$ cat src/rtl/hw2_alu_pkg.sv
// Shared definitions for the hw2 ALU, its scheduler and the benches around them.
package hw2_alu_pkg;

  localparam int ALU_LAT_DEFAULT = 2;
  localparam int OPND_W          = 8;
  localparam int RES_W           = 16;

  // Opcodes understood by the ALU; the scheduler passes them through untouched.
  typedef enum logic [2:0] {
    OP_ADD   = 3'b000,  // A + B
    OP_SUB   = 3'b001,  // B - A
    OP_MUL   = 3'b010,  // A * B
    OP_AND   = 3'b011,  // A & B
    OP_XOR   = 3'b100,  // A ^ B
    OP_ABS   = 3'b101,  // |A| with A signed, B ignored
    OP_SUBX4 = 3'b110,  // (B - A) * 4 mod 2^16
    OP_RSVD  = 3'b111   // issued and tagged, result is don't-care
  } alu_op_e;

  // One slot of the tag pipe that follows an operation through the ALU.
  typedef struct packed {
    logic vld;
    logic id;
  } tag_t;

  // One response FIFO entry: requester id plus the ALU result.
  typedef struct packed {
    logic             id;
    logic [RES_W-1:0] data;
  } rsp_t;

endpackage

$ cat src/rtl/hw2_alu_sched_fifo.sv
// Synchronous response FIFO; the head entry is driven straight from storage.
module hw2_alu_sched_fifo
  import hw2_alu_pkg::*;
#(
  parameter int DEPTH = 4,
  parameter int WIDTH = $bits(rsp_t)
) (
  input  logic             clk_i,
  input  logic             rst_ni,
  input  logic             push_i,
  input  logic [WIDTH-1:0] data_i,
  input  logic             pop_i,
  output logic [WIDTH-1:0] data_o,
  output logic             full_o,
  output logic             empty_o
);

  localparam int PW = (DEPTH > 1) ? $clog2(DEPTH) : 1;
  localparam int CW = $clog2(DEPTH + 1);
  localparam logic [PW-1:0] LAST_PTR = PW'(DEPTH - 1);
  localparam logic [CW-1:0] FULL_CNT = CW'(DEPTH);

  logic [WIDTH-1:0] mem_q [DEPTH];
  logic [PW-1:0]    wr_ptr_q, wr_ptr_d;
  logic [PW-1:0]    rd_ptr_q, rd_ptr_d;
  logic [CW-1:0]    cnt_q, cnt_d;
  logic             do_push, do_pop;

  assign empty_o = (cnt_q == '0);
  assign full_o  = (cnt_q == FULL_CNT);
  assign do_pop  = pop_i && !empty_o;
  // A pop frees the slot the simultaneous push needs, even when full.
  assign do_push = push_i && (!full_o || do_pop);
  assign data_o  = mem_q[rd_ptr_q];

  // Next pointers and occupancy from this cycle's push/pop.
  always_comb begin
    // NOTE: every signal driven here gets a default first, so no path can leave one unassigned and infer a latch.
    wr_ptr_d = wr_ptr_q;
    rd_ptr_d = rd_ptr_q;
    cnt_d    = cnt_q;
    if (do_push) wr_ptr_d = (wr_ptr_q == LAST_PTR) ? '0 : wr_ptr_q + PW'(1);
    if (do_pop)  rd_ptr_d = (rd_ptr_q == LAST_PTR) ? '0 : rd_ptr_q + PW'(1);
    case ({do_push, do_pop})
      2'b10:   cnt_d = cnt_q + CW'(1);
      2'b01:   cnt_d = cnt_q - CW'(1);
      default: cnt_d = cnt_q;
    endcase
  end

  // Storage, pointers and occupancy registers.
  always_ff @(posedge clk_i or negedge rst_ni) begin
    // NOTE: non-blocking assignments so every flop samples pre-edge values regardless of statement order.
    if (!rst_ni) begin
      // NOTE: storage is reset because the head is visible on the outputs and must read zero out of reset.
      for (int i = 0; i < DEPTH; i++) mem_q[i] <= '0;
      wr_ptr_q <= '0;
      rd_ptr_q <= '0;
      cnt_q    <= '0;
    end else begin
      if (do_push) mem_q[wr_ptr_q] <= data_i;
      wr_ptr_q <= wr_ptr_d;
      rd_ptr_q <= rd_ptr_d;
      cnt_q    <= cnt_d;
    end
  end

  // A push landing on a full FIFO without a pop would silently drop a result.
  always_ff @(posedge clk_i) begin
    if (rst_ni) assert (!(push_i && full_o && !do_pop));
  end

endmodule

$ cat src/rtl/hw2_alu_sched.sv
// Round-robin scheduler sharing one pipelined ALU between two requesters,
// returning id-tagged results in issue order through a credit-protected FIFO.
module hw2_alu_sched
  import hw2_alu_pkg::*;
#(
  parameter int ALU_LAT = ALU_LAT_DEFAULT,
  parameter int DEPTH   = 4
) (
  input  logic              clk_p_i,
  input  logic              reset_n_i,
  input  logic              req0_valid_i,
  output logic              req0_ready_o,
  input  logic [OPND_W-1:0] req0_a_i,
  input  logic [OPND_W-1:0] req0_b_i,
  input  logic [2:0]        req0_inst_i,
  input  logic              req1_valid_i,
  output logic              req1_ready_o,
  input  logic [OPND_W-1:0] req1_a_i,
  input  logic [OPND_W-1:0] req1_b_i,
  input  logic [2:0]        req1_inst_i,
  output logic [OPND_W-1:0] alu_a_o,
  output logic [OPND_W-1:0] alu_b_o,
  output logic [2:0]        alu_inst_o,
  input  logic [RES_W-1:0]  alu_data_i,
  output logic              rsp_valid_o,
  input  logic              rsp_ready_i,
  output logic              rsp_id_o,
  output logic [RES_W-1:0]  rsp_data_o
);

  localparam int CW = $clog2(DEPTH + 1);
  localparam logic [CW-1:0] DEPTH_C = CW'(DEPTH);

  logic              rr_q, rr_d;
  logic [CW-1:0]     outst_q, outst_d;
  logic [OPND_W-1:0] alu_a_q, alu_b_q;
  logic [2:0]        alu_inst_q;
  tag_t              tag_q [ALU_LAT+1];  // index 0 is the tail, ALU_LAT the head

  logic pop, issue_ok, gnt0, gnt1, accept, win_id;
  logic fifo_empty, fifo_full;
  rsp_t push_data, fifo_head;

  assign pop          = rsp_valid_o && rsp_ready_i;
  assign req0_ready_o = gnt0;
  assign req1_ready_o = gnt1;
  assign alu_a_o      = alu_a_q;
  assign alu_b_o      = alu_b_q;
  assign alu_inst_o   = alu_inst_q;
  assign rsp_valid_o  = !fifo_empty;
  assign rsp_id_o     = fifo_head.id;
  assign rsp_data_o   = fifo_head.data;
  assign push_data    = '{id: tag_q[ALU_LAT].id, data: alu_data_i};

  // Arbitration and credit accounting; a pop this cycle lends its credit to an issue.
  always_comb begin
    issue_ok = (outst_q < DEPTH_C) || pop;
    gnt0     = issue_ok && req0_valid_i && (!req1_valid_i || !rr_q);
    gnt1     = issue_ok && req1_valid_i && (!req0_valid_i || rr_q);
    accept   = gnt0 || gnt1;
    win_id   = gnt1;
    rr_d     = accept ? ~win_id : rr_q;
    outst_d  = outst_q;
    if (accept && !pop)      outst_d = outst_q + CW'(1);
    else if (pop && !accept) outst_d = outst_q - CW'(1);
  end

  // Round-robin pointer, credit counter and the operand/opcode issue registers.
  always_ff @(posedge clk_p_i or negedge reset_n_i) begin
    if (!reset_n_i) begin
      rr_q       <= 1'b0;
      outst_q    <= '0;
      alu_a_q    <= '0;
      alu_b_q    <= '0;
      alu_inst_q <= '0;
    end else begin
      rr_q    <= rr_d;
      outst_q <= outst_d;
      if (accept) begin
        alu_a_q    <= win_id ? req1_a_i    : req0_a_i;
        alu_b_q    <= win_id ? req1_b_i    : req0_b_i;
        alu_inst_q <= win_id ? req1_inst_i : req0_inst_i;
      end
    end
  end

  // Tag pipe: shifts every cycle so its head lines up with the matching ALU result.
  always_ff @(posedge clk_p_i or negedge reset_n_i) begin
    if (!reset_n_i) begin
      for (int i = 0; i <= ALU_LAT; i++) tag_q[i] <= '0;
    end else begin
      tag_q[0] <= '{vld: accept, id: win_id};
      for (int i = 1; i <= ALU_LAT; i++) tag_q[i] <= tag_q[i-1];
    end
  end

  hw2_alu_sched_fifo #(
    .DEPTH (DEPTH),
    .WIDTH ($bits(rsp_t))
  ) u_fifo (
    .clk_i   (clk_p_i),
    .rst_ni  (reset_n_i),
    .push_i  (tag_q[ALU_LAT].vld),
    .data_i  (push_data),
    .pop_i   (pop),
    .data_o  (fifo_head),
    .full_o  (fifo_full),
    .empty_o (fifo_empty)
  );

  // The credit counter covers every FIFO entry, so a full FIFO implies all credits used.
  always_ff @(posedge clk_p_i) begin
    if (reset_n_i) assert (!fifo_full || outst_q == DEPTH_C);
  end

endmodule
$ cat config.mk
export PLATFORM = ihp-sg13g2
export DESIGN_NAME = hw2_alu_sched
export DESIGN_NICKNAME = d
export VERILOG_FILES = /design/src/rtl/hw2_alu_pkg.sv /design/src/rtl/hw2_alu_sched_fifo.sv /design/src/rtl/hw2_alu_sched.sv
export SDC_FILE = /design/constraint.sdc
export NUM_CORES = 1
export LEC_CHECK = 0
export ABC_CLOCK_PERIOD_IN_PS = 1200
export BUFFER_PORTS_ARGS = -buffer_cell sg13g2_buf_4
export CAP_MARGIN = 20
export CELL_PAD_IN_SITES_DETAIL_PLACEMENT = 1
export CELL_PAD_IN_SITES_GLOBAL_PLACEMENT = 1
export CORE_ASPECT_RATIO = 0.6
export CORE_MARGIN = 17
export CORE_UTILIZATION = 41
export DETAILED_ROUTE_END_ITERATION = 10
export GPL_TIMING_DRIVEN = 0
export MAX_ROUTING_LAYER = Metal4
export PLACE_DENSITY_LB_ADDON = 0.05
export REMOVE_ABC_BUFFERS = 1
export SLEW_MARGIN = 10
export SYNTH_ARGS = -nofsm -noshare
export SYNTH_HDL_FRONTEND = slang
export SYNTH_SLANG_ARGS = --single-unit
$ cat constraint.sdc
create_clock -name clk_p_i -period 1.2 [get_ports clk_p_i]
set_clock_uncertainty 0.15 [all_clocks]
set_input_delay 0.24 -clock clk_p_i [delete_from_list [all_inputs] [get_ports clk_p_i]]
set_output_delay 0.24 -clock clk_p_i [all_outputs]
set_load 0.01 [all_outputs]
# Yosys cells after proc, flatten, opt, wreduce, memory -nomap -nowiden
# Cells that the tools add are included.
# Widths: inputs -> output; s select.
# word_totals
register_bits	104
input_bits	59
output_inout_bits	39
elab_cells	75
# op_classes
n_addsub	6
order_cmp	4
eq_ne	5
n_mux	14
n_bitwise	3
n_reduce_logical	25
# ops
operator	n
$bwmux 68	1
$mux 17	3
$bmux 17 s2	1
$demux 17 s2	1
$mux 8	2
$logic_and 1x1->1	10
$mux 3	3
$logic_not 1->1	7
$add 3x1->3 const B	2
$eq 2x2->1 const B	3
$ge 3x3->1 const B	2
$not 2->3	2
$pmux 3 s2	1
$sub 3x1->3 const B	2
$logic_or 1x1->1	5
$add 2x1->2 const B	2
$mux 2	2
$reduce_bool 2->1	2
$eq 3x3->1 const B	1
$logic_not 3->1	1
$lt 3x1->1 const B	1
$lt 3x3->1 const B	1
$eq 2x1->1 const B	1
$not 1->1	1

# Logic depth before layout (Yosys ltp)
# Gate-level depths: netlist of the first run.
# logic_depth
word_depth	11
mapped_depth	7
ltp_nobuf	5

# Modules after synthesis
# A second synthesis of the first run with hierarchy kept.
# unflattened
cells_unflattened	356
area_unflattened_um2	8736.3
# modules_own_cells
module	instances	cells_per_inst	area_each_um2	seq_area_each_um2
hw2_alu_sched_fifo	1	212	6208.8	3674.2
hw2_alu_sched	1	144	2527.4	1420.7

# Worst setup path before layout of the first run
# No wires, ideal clock.
# synth_path
path_type	reg2out
start	reg u_fifo.rd_ptr_q[0]
end	out rsp_data_o[0]
t_arrival_ns	0.831
required_ns	0.810
path_slack_ns	-0.021
stages_incl_launch_ff	4
path_buffers	2
path_cell_list	dfrbpq_1 -> buf_2 -> buf_4 -> mux4_1
# synth_between
elab_chain_cells	4
# synth_rtl
element	line	source
start, declared	hw2_alu_sched_fifo.sv:25	logic [PW-1:0] rd_ptr_q, rd_ptr_d;
start signal, assigned	hw2_alu_sched_fifo.sv:63	rd_ptr_q <= rd_ptr_d;
$not 2->3 (implied by the code)	hw2_alu_sched_fifo.sv:34	assign data_o = mem_q[rd_ptr_q];
$bmux 17 s2	hw2_alu_sched_fifo.sv:34	
$mux 17 (implied by the code) (2 in series)	hw2_alu_sched_fifo.sv:34	
end, declared	hw2_alu_sched.sv:28	output logic [RES_W-1:0] rsp_data_o
# Every way passes these cells. The select of a mux whose other input is x is not followed.

# Final worst setup path of the first run
# layout_path
start	reg u_fifo.rd_ptr_q[0]
end	out rsp_data_o[13]
# Same word-level chain as after synthesis.

==> impl_metrics.ini, run 1 <==
[final_layout]
nets = 558
num_antenna_cells = 0
area_delta_synth_final_pct = 36.73
drive_above_1_share_pct = 33.27
nFillCells = 1140

[global_routing]
track_usage_pct = 10.17
grt_max_degree = 17
grt_pass1_wl_mm = 27.09
grt_overflow = 0
antenna_found_initial = 0
grt_pass1_vias = 3742

[yosys]
synth_area_leader_cell = dfrbpq_1
synth.most_common_cell = mux2_1
syn_inst = 313
synth.cell_area_mm2 = 0.008793
syn_avg_cell_area_um2 = 28.09
ys_top_cells_by_area = dfrbpq_1 58%, mux2_1 22%, mux4_1 7.4%
yosysWarnings = 1
synth.top_cell.area_share_pct = 57.95
synth-main-ff-cell = dfrbpq_1
yosysSeqAreaShare_pct = 57.95
synth-seq-cells = 104
synth_cell_type_count = 31
synth_commonest_cells = 108 x mux2_1, 104 x dfrbpq_1, 17 x mux4_1, 8 x buf_8

[sta]
rsz0062_at_grt = yes
drv_fanout = 1
finalSetupTns_ns = -10.74
slew_viol_final = 0
fmax_mhz = 706.6
fin_crit_sh_pct = 117.9
period_needed_ns = 1.415
setup_viol = 108
setup_slack_ns = -0.2152
worst-slew-pin-transition_ns = 0.2457
hold_viol = 0
relSlewSlack_pct = 90.20

[floorplan]
start_util_pct = 42.52
io_pins = 98
die_h_um = 147.4
core_area_mm2 = 0.02068
taps = 0
dieArea_mm2 = 0.03289
dieWidth_um = 223.1
rows = 29

[critical_path]
regToRegSetupSlack_ns = -0.15
arrival_ns = 1.03
cpPeakStageDelay_ns = 0.24
crit_fanout = 5
end_kind = primary output
rr_endpoint = u_fifo.mem_q[11]
required_ns = 0.81
start_kind = flop
path_cells = buf_1 > buf_8 > mux4_1 > buf_4
cp_slowest_cell = dfrbpq_2
worstSetupPathType = flop to primary output
timing.rr.start = u_fifo.cnt_q[2]
r2r_cells = 8

[worst_hold_path]
hold_start = tag_q[3]
min_path_type = flop to flop
hold_end = tag_q[1]
min_path_cells = 0

[power_and_ir_drop]
ir_worst_vdd_v = 0.009122
p_per_area_mw_per_mm2 = 1220
p_leak_nw = 623.2

[clocking]
cts_buffer_depth = 2
clk_pin_slew_ns = 0.03
cts_made_buffers = 17
cts_tree = built
clk_latency_ns = 0.30
cts_root_buffer = buf_8
cts_max_level = 4
cts.sinks = 104

[routing]
drt-initial-drc-count = 113
postRouteAntennaNets = 0
dr_wl_metal3_mm = 7.875
route.metal4.wl_um = 113
wl_per_cell_um = 34.25
vias = 3130
wl_metal2_mm = 9.305
routed.top_layer = Metal4
dr.pass1.iters = 4
routed_wl_mm = 17.29
drt-vias-per-instance = 6.198
drc = 0

[run_status]
violations = max-fanout violations, negative setup slack
outcome = finished with violations

[placed_design]
dp_slack_ns = -0.8254
place_congestion = 0.6526
portBuffers = 97
place_hpwl_mm = 12.41

[flow_run]
drv_cap = 0
## power breakdown
part	total, W	switching [W]	internal (W)
Sequential	0.00746	0.000614	0.00685
Clock	0.00303	0.00102	0.00201
Combinational	0.00418	0.00135	0.00283
## state kept, by name, summed over array words and instances, names as in the netlist
register / cells
u_fifo.mem_q: 68
u_fifo.wr_ptr_q: 2
alu_a_o: 8
u_fifo.cnt_q: 3
push_data: 1
rr_q: 1
tag_q: 5
alu_inst_o: 3
outst_q: 3
alu_b_o: 8
u_fifo.rd_ptr_q: 2
## layer usage
layer   vias to the layer above  GRT usage, %
Metal2                     1476         17.32
Metal4                        0       0.04012
Metal1                     1633             -
Metal3                       21         12.54
Metal5                        -             -
## how the worst max path moves through the flow
stage	from	to
finish	u_fifo.rd_ptr_q[0]	rsp_data_o[13]
global route	u_fifo.rd_ptr_q[0]	rsp_data_o[0]
CTS	u_fifo.rd_ptr_q[0]	rsp_data_o[15]
detailed placement	rsp_ready_i	u_fifo.mem_q[27]
global placement	req0_valid_i	req1_ready_o
floorplan	req0_valid_i	alu_a_o[0]
## cells in the final DEF (no fill, tap or decap), drive strengths merged
cell	netlist	routed
nand3	3	3
dlygate4sd3	0	17
and4	1	1
dfrbpq	104	104
a221oi	1	1
nand3b	3	3
mux2	108	108
and3	1	1
xnor2	5	5
nand2b	1	1
inv	6	14
nand4	1	1
a22oi	2	2
mux4	17	17
and2	1	1
nor2b	7	7
a21oi	8	8
a21o	1	1
or2	2	2
buf	21	188
o21ai	7	7
nand2	2	2
nor2	5	5
nor3	6	6
## kinds of logic after synthesis
kind of cell	count (synthesis)	synth area share, %
DFF	104	57.95
and+or+nand+nor	33	3.776
AOI/OAI and AO/OA	19	2.166
buffers and inverters	27	5.634
xor gates and xnor gates	5	0.8254
muxes	125	29.65
## worst max-delay path: cells and delay by family, from the launching register on
| family | cells | cell delay (ns) |
|---|---|---|
| buffers and inverters | 3 | 0.28 |
| DFF | 1 | 0.24 |
| muxes | 1 | 0.21 |
## repair_timing
item / 4_1_cts / 5_1_grt
endpoints found under the hold margin: 56 / 0
gates cloned: 0 / 0
pin swaps: 11 / 9
setup endpoints to repair: 110 / 113
gates resized for setup: 83 / 23
setup buffers: 38 / 13
hold buffers: 17 / 0
## stage by stage
step                power (W)  std cells  hold slack [ns]  cell area, µm²  util (%)
global placement      0.01120        389          0.03410            9738     47.09
floorplan            0.009478        292          0.03358            8330         -
finish                0.01467        505          0.04162           12020     58.14
global route          0.01535        505          0.02572           12020     58.14
detailed placement    0.01130        431          0.03559           10040     48.57
CTS                   0.01475        506          0.03320           11930     57.70
## layout make-up
type / instances / area (µm²) / share of cell area (%)
Multi-Input combinational cell: 182 / 3210 / 26.70
Timing Repair Buffer: 188 / 2881 / 23.97
Inverter: 6 / 34.47 / 0.2867
Sequential cell: 104 / 5104 / 42.45
Clock buffer: 17 / 749.3 / 6.233
Clock inverter: 8 / 43.55 / 0.3622
Note: power is estimated with default switching activity, not from simulation.
==> run 2, diff against run 1 <==
--- a/config.mk
+++ b/config.mk
@@ -13,6 +13,7 @@
 export CORE_ASPECT_RATIO = 0.6
 export CORE_MARGIN = 17
 export CORE_UTILIZATION = 41
+export CTS_BUF_LIST = sg13g2_buf_8
 export DETAILED_ROUTE_END_ITERATION = 10
 export GPL_TIMING_DRIVEN = 0
 export MAX_ROUTING_LAYER = Metal4
==> run 2 against run 1 <==
  * The flow still finishes with violations (max-fanout violations, negative setup slack)
  * Combinational power is 1% lower
  * Sequential power is essentially flat
  * Total power is 7.8% lower
  * Maximum frequency is 3.6% higher
  * Non-clock buffer count down 13
  * Count of clock-buffer cells in the layout stayed put
  * Flip-flop and latch count is the same
  * Cell count is 2.6% lower
  * Via count decreased by 0.48%
  * Sequential share of layout area increased by 2.2 points
  * First-iteration DRC count rose by 13%
  * Critical path type unchanged
  * Critical endpoint unchanged
==> impl_metrics.ini, run 2 (synthesis results as in run 1) <==
[critical_path]
cpPeakStageDelay_ns = 0.25
regToRegSetupSlack_ns = -0.14
path_delay_family = buffers and inverters
arrival_ns = 0.98
cp_slowest_cell = dfrbpq_2
required_ns = 0.81
path_cells = buf_1 > buf_8 > mux4_1 > buf_4
crit_fanout = 5
end_kind = primary output
crit_buf_inv = 3
start_kind = flop
worstSetupPathType = flop to primary output

[power_and_ir_drop]
p_leak_nw = 647.1
ir_worst_vdd_v = 0.01055
p_per_area_mw_per_mm2 = 1184

[floorplan]
rows = 29
die_h_um = 147.4
io_pins = 98
core_area_mm2 = 0.02068
dieArea_mm2 = 0.03289
start_util_pct = 42.52
dieWidth_um = 223.1
taps = 0

[clocking]
cts.sinks = 104
clk_pin_slew_ns = 0.03
cts_max_level = 4
cts_tree = built
cts_root_buffer = buf_8
cts_made_buffers = 17
clk_latency_ns = 0.23
cts_buffer_depth = 2

[final_layout]
nets = 545
layout_commonest_cell = mux2_1
final_util_pct = 55.26
drive_above_1_share_pct = 33.74
fin_cells = 492
area_delta_synth_final_pct = 29.96
num_antenna_cells = 0
largest_reg_flops = 68
largest_register = u_fifo.mem_q
mostFrequentLayoutCells = 108 x mux2_1, 99 x dfrbpq_1, 97 x buf_4

[routing]
wl_per_cell_um = 35.25
drc = 0
vias = 3115
routed_wl_mm = 17.34
drt-initial-drc-count = 128
postRouteAntennaNets = 0
drt-vias-per-instance = 6.331
dr.pass1.iters = 4

[sta]
slew_viol_final = 0
rsz0062_at_grt = yes
setup_slack_ns = -0.1657
drv_fanout = 1
period_needed_ns = 1.366
fin_crit_sh_pct = 113.8
setup_viol = 87
fmax_mhz = 732.2
worst-slew-pin-transition_ns = 0.2468
hold_viol = 0
relSlewSlack_pct = 90.16

[flow_run]
drv_cap = 0

[run_status]
violations = max-fanout violations, negative setup slack
outcome = finished with violations

[global_routing]
grt_pass1_vias = 3656
grt_pass1_wl_mm = 26.78
antenna_found_initial = 0
grt_max_degree = 17
track_usage_pct = 10.11
grt_overflow = 0

[placed_design]
place_congestion = 0.6526
placedCellCount = 431
portBuffers = 97
place_hpwl_mm = 12.41

[worst_hold_path]
min_path_type = flop to flop
## run 2: cell count changes in the layout (fill, tap and decap cells not counted)
cell | previous run | this run
buf_8 | 24 | 40
nor3_1 | 4 | 3
buf_2 | 9 | 6
dlygate4sd3_1 | 17 | 0
buf_16 | 23 | 7
nor3_2 | 2 | 3
buf_1 | 35 | 42
## run 2: layout make-up
class / count / area [µm²]
clock buffer: 17 / 401.0
clock inverter: 8 / 43.55
fill: 1167 / 9252
inverter: 6 / 34.47
multi-input combinational: 182 / 3217
sequential: 104 / 5104
timing repair buffer: 175 / 2627
## run 2: report_power, final
group	switching, W	internal [W]
logic	0.00135	0.00279
registers	0.000630	0.00684
clock network	0.000860	0.00105
## run 2: path summary, 6_finish.rpt
check	start	endpoint	depth (start not counted)
max in group asynchronous	reset_n_i	tag_q[4]	4
min reg2reg	tag_q[3]	tag_q[1]	0
max	u_fifo.rd_ptr_q[0]	rsp_data_o[13]	4
min	tag_q[3]	tag_q[1]	0
max reg2reg	u_fifo.cnt_q[2]	u_fifo.mem_q[45]	7
min in group asynchronous	reset_n_i	u_fifo.cnt_q[2]	2
## run 2: through the flow
stage,total power [W],TNS (ns),cell area (µm²),hold slack [ns],setup slack (ns)
6_report,0.01353,-7.913,11430,0.04348,-0.1657
5_1_grt,0.01416,-14.22,11430,0.02621,-0.2350
4_1_cts,0.01356,-6.811,11300,0.03776,-0.1635
3_5_place_dp,0.01130,-51.71,10040,0.03559,-0.8254
3_3_place_gp,0.01120,-85.19,9738,0.03410,-0.9393
2_1_floorplan,0.009478,-31.04,8330,0.03358,-0.4985
## run 2: routing by layer
layer | wire length (µm) | GRT usage, % | up-vias
Metal1 | - | - | 1606
Metal2 | 9309 | 17.03 | 1493
Metal3 | 7983 | 12.65 | 16
Metal4 | 49 | 0 | 0
Metal5 | 0 | - | -
## run 2: timing repair
item | 4_1_cts | 5_1_grt
hold buffers | 0 | 0
pin swaps | 9 | 7
setup buffers | 42 | 9
resized for setup | 80 | 16
hold endpoints to repair | 0 | 0
endpoints found under the setup margin | 110 | 113
==> run 3, diff against run 2 <==
--- a/config.mk
+++ b/config.mk
@@ -11,7 +11,7 @@
 export CELL_PAD_IN_SITES_DETAIL_PLACEMENT = 1
 export CELL_PAD_IN_SITES_GLOBAL_PLACEMENT = 1
 export CORE_ASPECT_RATIO = 0.6
-export CORE_MARGIN = 17
+export CORE_MARGIN = 25
 export CORE_UTILIZATION = 41
 export CTS_BUF_LIST = sg13g2_buf_8
 export DETAILED_ROUTE_END_ITERATION = 10
==> run 3 against run 2 <==
  * The flow still finishes with violations (max-fanout violations, negative setup slack)
  * Via count shrank 1.0%
  * Maximum frequency is essentially flat
  * Cell count shrank 0.41%
  * Hold slack improved by 0.0045 ns
  * Core utilization down 0.070 points
  * Count of clock-buffer cells in the layout unchanged
  * First-iteration DRC count rose by 7.8%
==> impl_metrics.ini, run 3 (synthesis results as in run 1) <==
[run_status]
outcome = finished with violations
violations = max-fanout violations, negative setup slack

[clocking]
cts_max_level = 4
cts_tree = built
clk_pin_slew_ns = 0.03
cts_made_buffers = 17
cts.sinks = 104
cts_buffer_depth = 2
postCtsHoldBufs = 0
clk_latency_ns = 0.23
cts_root_buffer = buf_8

[critical_path]
cp-startpoint = u_fifo.rd_ptr_q[0]
regToRegSetupSlack_ns = -0.12
start_kind = flop
crit_end = rsp_id_o
rr_endpoint = u_fifo.mem_q[28]
arrival_ns = 0.97
crit_fanout = 8
required_ns = 0.81
r2r_cells = 8
worstSetupPathType = flop to primary output
timing.rr.start = u_fifo.cnt_q[0]
end_kind = primary output

[sta]
hold_viol = 0
relSlewSlack_pct = 89.82
fin_crit_sh_pct = 113.7
setup_viol = 103
drv_fanout = 1
worst-slew-pin-transition_ns = 0.2552
finalSetupTns_ns = -7.070
setup_slack_ns = -0.1646
fmax_mhz = 732.8
period_needed_ns = 1.365
rsz0062_at_grt = yes
slew_viol_final = 0

[flow_run]
drv_cap = 0

[final_layout]
largest_register = u_fifo.mem_q
layout_commonest_cell = mux2_1
nets = 543
drive_above_1_share_pct = 33.27
largest_reg_flops = 68
nFillCells = 1161
mostFrequentLayoutCells = 108 x mux2_1, 100 x dfrbpq_1, 99 x buf_4
num_antenna_cells = 0
area_delta_synth_final_pct = 29.47
multi_input_area_mm2 = 0.003210
ff_latch_area_mm2 = 0.005102

[routing]
dr.pass1.iters = 4
wl_per_cell_um = 36.85
routed_wl_mm = 18.06
drt-vias-per-instance = 6.292
route.metal4.wl_um = 62
vias = 3083
drc = 0
dr_wl_metal3_mm = 8.193
postRouteAntennaNets = 0
drt-initial-drc-count = 138
wl_metal2_mm = 9.800

[global_routing]
antenna_found_initial = 0
grt_overflow = 0
grt_pass1_wl_mm = 27.53
track_usage_pct = 8.807
use_metal2_pct = 15.37
grt_max_degree = 17
use_metal3_pct = 10.52
top_usage_layer = Metal2
grt_pass1_vias = 3693
grt_use_metal4_pct = 0

[placed_design]
portBuffers = 97
place_congestion = 0.6247
dp_slack_ns = -0.8256
place_hpwl_mm = 13.33

[power_and_ir_drop]
ir_worst_vdd_v = 0.01703
p_per_area_mw_per_mm2 = 1185
p_leak_nw = 646.3

[floorplan]
start_util_pct = 42.63
core_area_mm2 = 0.02063
taps = 0
rows = 29
dieArea_mm2 = 0.03907
io_pins = 98
dieWidth_um = 239.1
die_h_um = 163.4

[worst_hold_path]
hold_start = tag_q[3]
min_path_type = flop to flop
==> run 3: per-layer routing <==
layer	part of all wire [%]	vias to the layer above
Metal2	54	1473
Metal1	-	1596
Metal4	0.34	0
Metal3	45	14
Metal5	0	-
==> run 3: stage by stage <==
stage | std cells | total power, W | area (µm²) | utilization [%] | hold WS (ns)
after floorplan | 292 | 0.009478 | 8330 | - | 0.03358
after global placement | 389 | 0.01125 | 9738 | 47.21 | 0.03368
after detailed placement | 432 | 0.01133 | 10050 | 48.72 | 0.03477
after CTS | 488 | 0.01353 | 11280 | 54.68 | 0.03928
after global routing | 490 | 0.01411 | 11380 | 55.19 | 0.02980
final | 490 | 0.01349 | 11380 | 55.19 | 0.04799
==> run 3: how the worst min path moves through the flow <==
| stage | endpoint | slack [ns] | cells after the start |
|---|---|---|---|
| 4_1_cts | u_fifo.mem_q[38] | 0.04 | 2 |
| 6_report | tag_q[1] | 0.05 | 0 |
| 5_1_grt | u_fifo.mem_q[6] | 0.03 | 2 |
| 2_1_floorplan | push_data[16] | 0.03 | 0 |
| 3_5_place_dp | push_data[16] | 0.03 | 0 |
| 3_3_place_gp | tag_q[3] | 0.03 | 0 |
==> run 3: critical path, stage by stage, from the launching register on <==
cell      delay [ns]
dfrbpq_2        0.26
buf_8           0.14
mux4_1          0.25
buf_4           0.09
==> run 3: repair_timing <==
item / in CTS / in global routing
resized for setup: 78 / 12
setup buffers: 37 / 4
pin swaps: 11 / 7
endpoints found under the setup margin: 111 / 109
==> run 3: layout make-up <==
class	instances	area share (%)
Clock buffer	17	3.522
Clock inverter	8	0.3825
Inverter	6	0.3028
Multi-Input combinational cell	182	28.20
Sequential cell	104	44.82
Timing Repair Buffer	173	22.78
==> run 3: report_power, final <==
group | total (W) | internal (W) | switching [W]
Combinational | 0.00411 | 0.00278 | 0.00133
Sequential | 0.00745 | 0.00684 | 0.000612
Clock | 0.00192 | 0.00105 | 0.000868
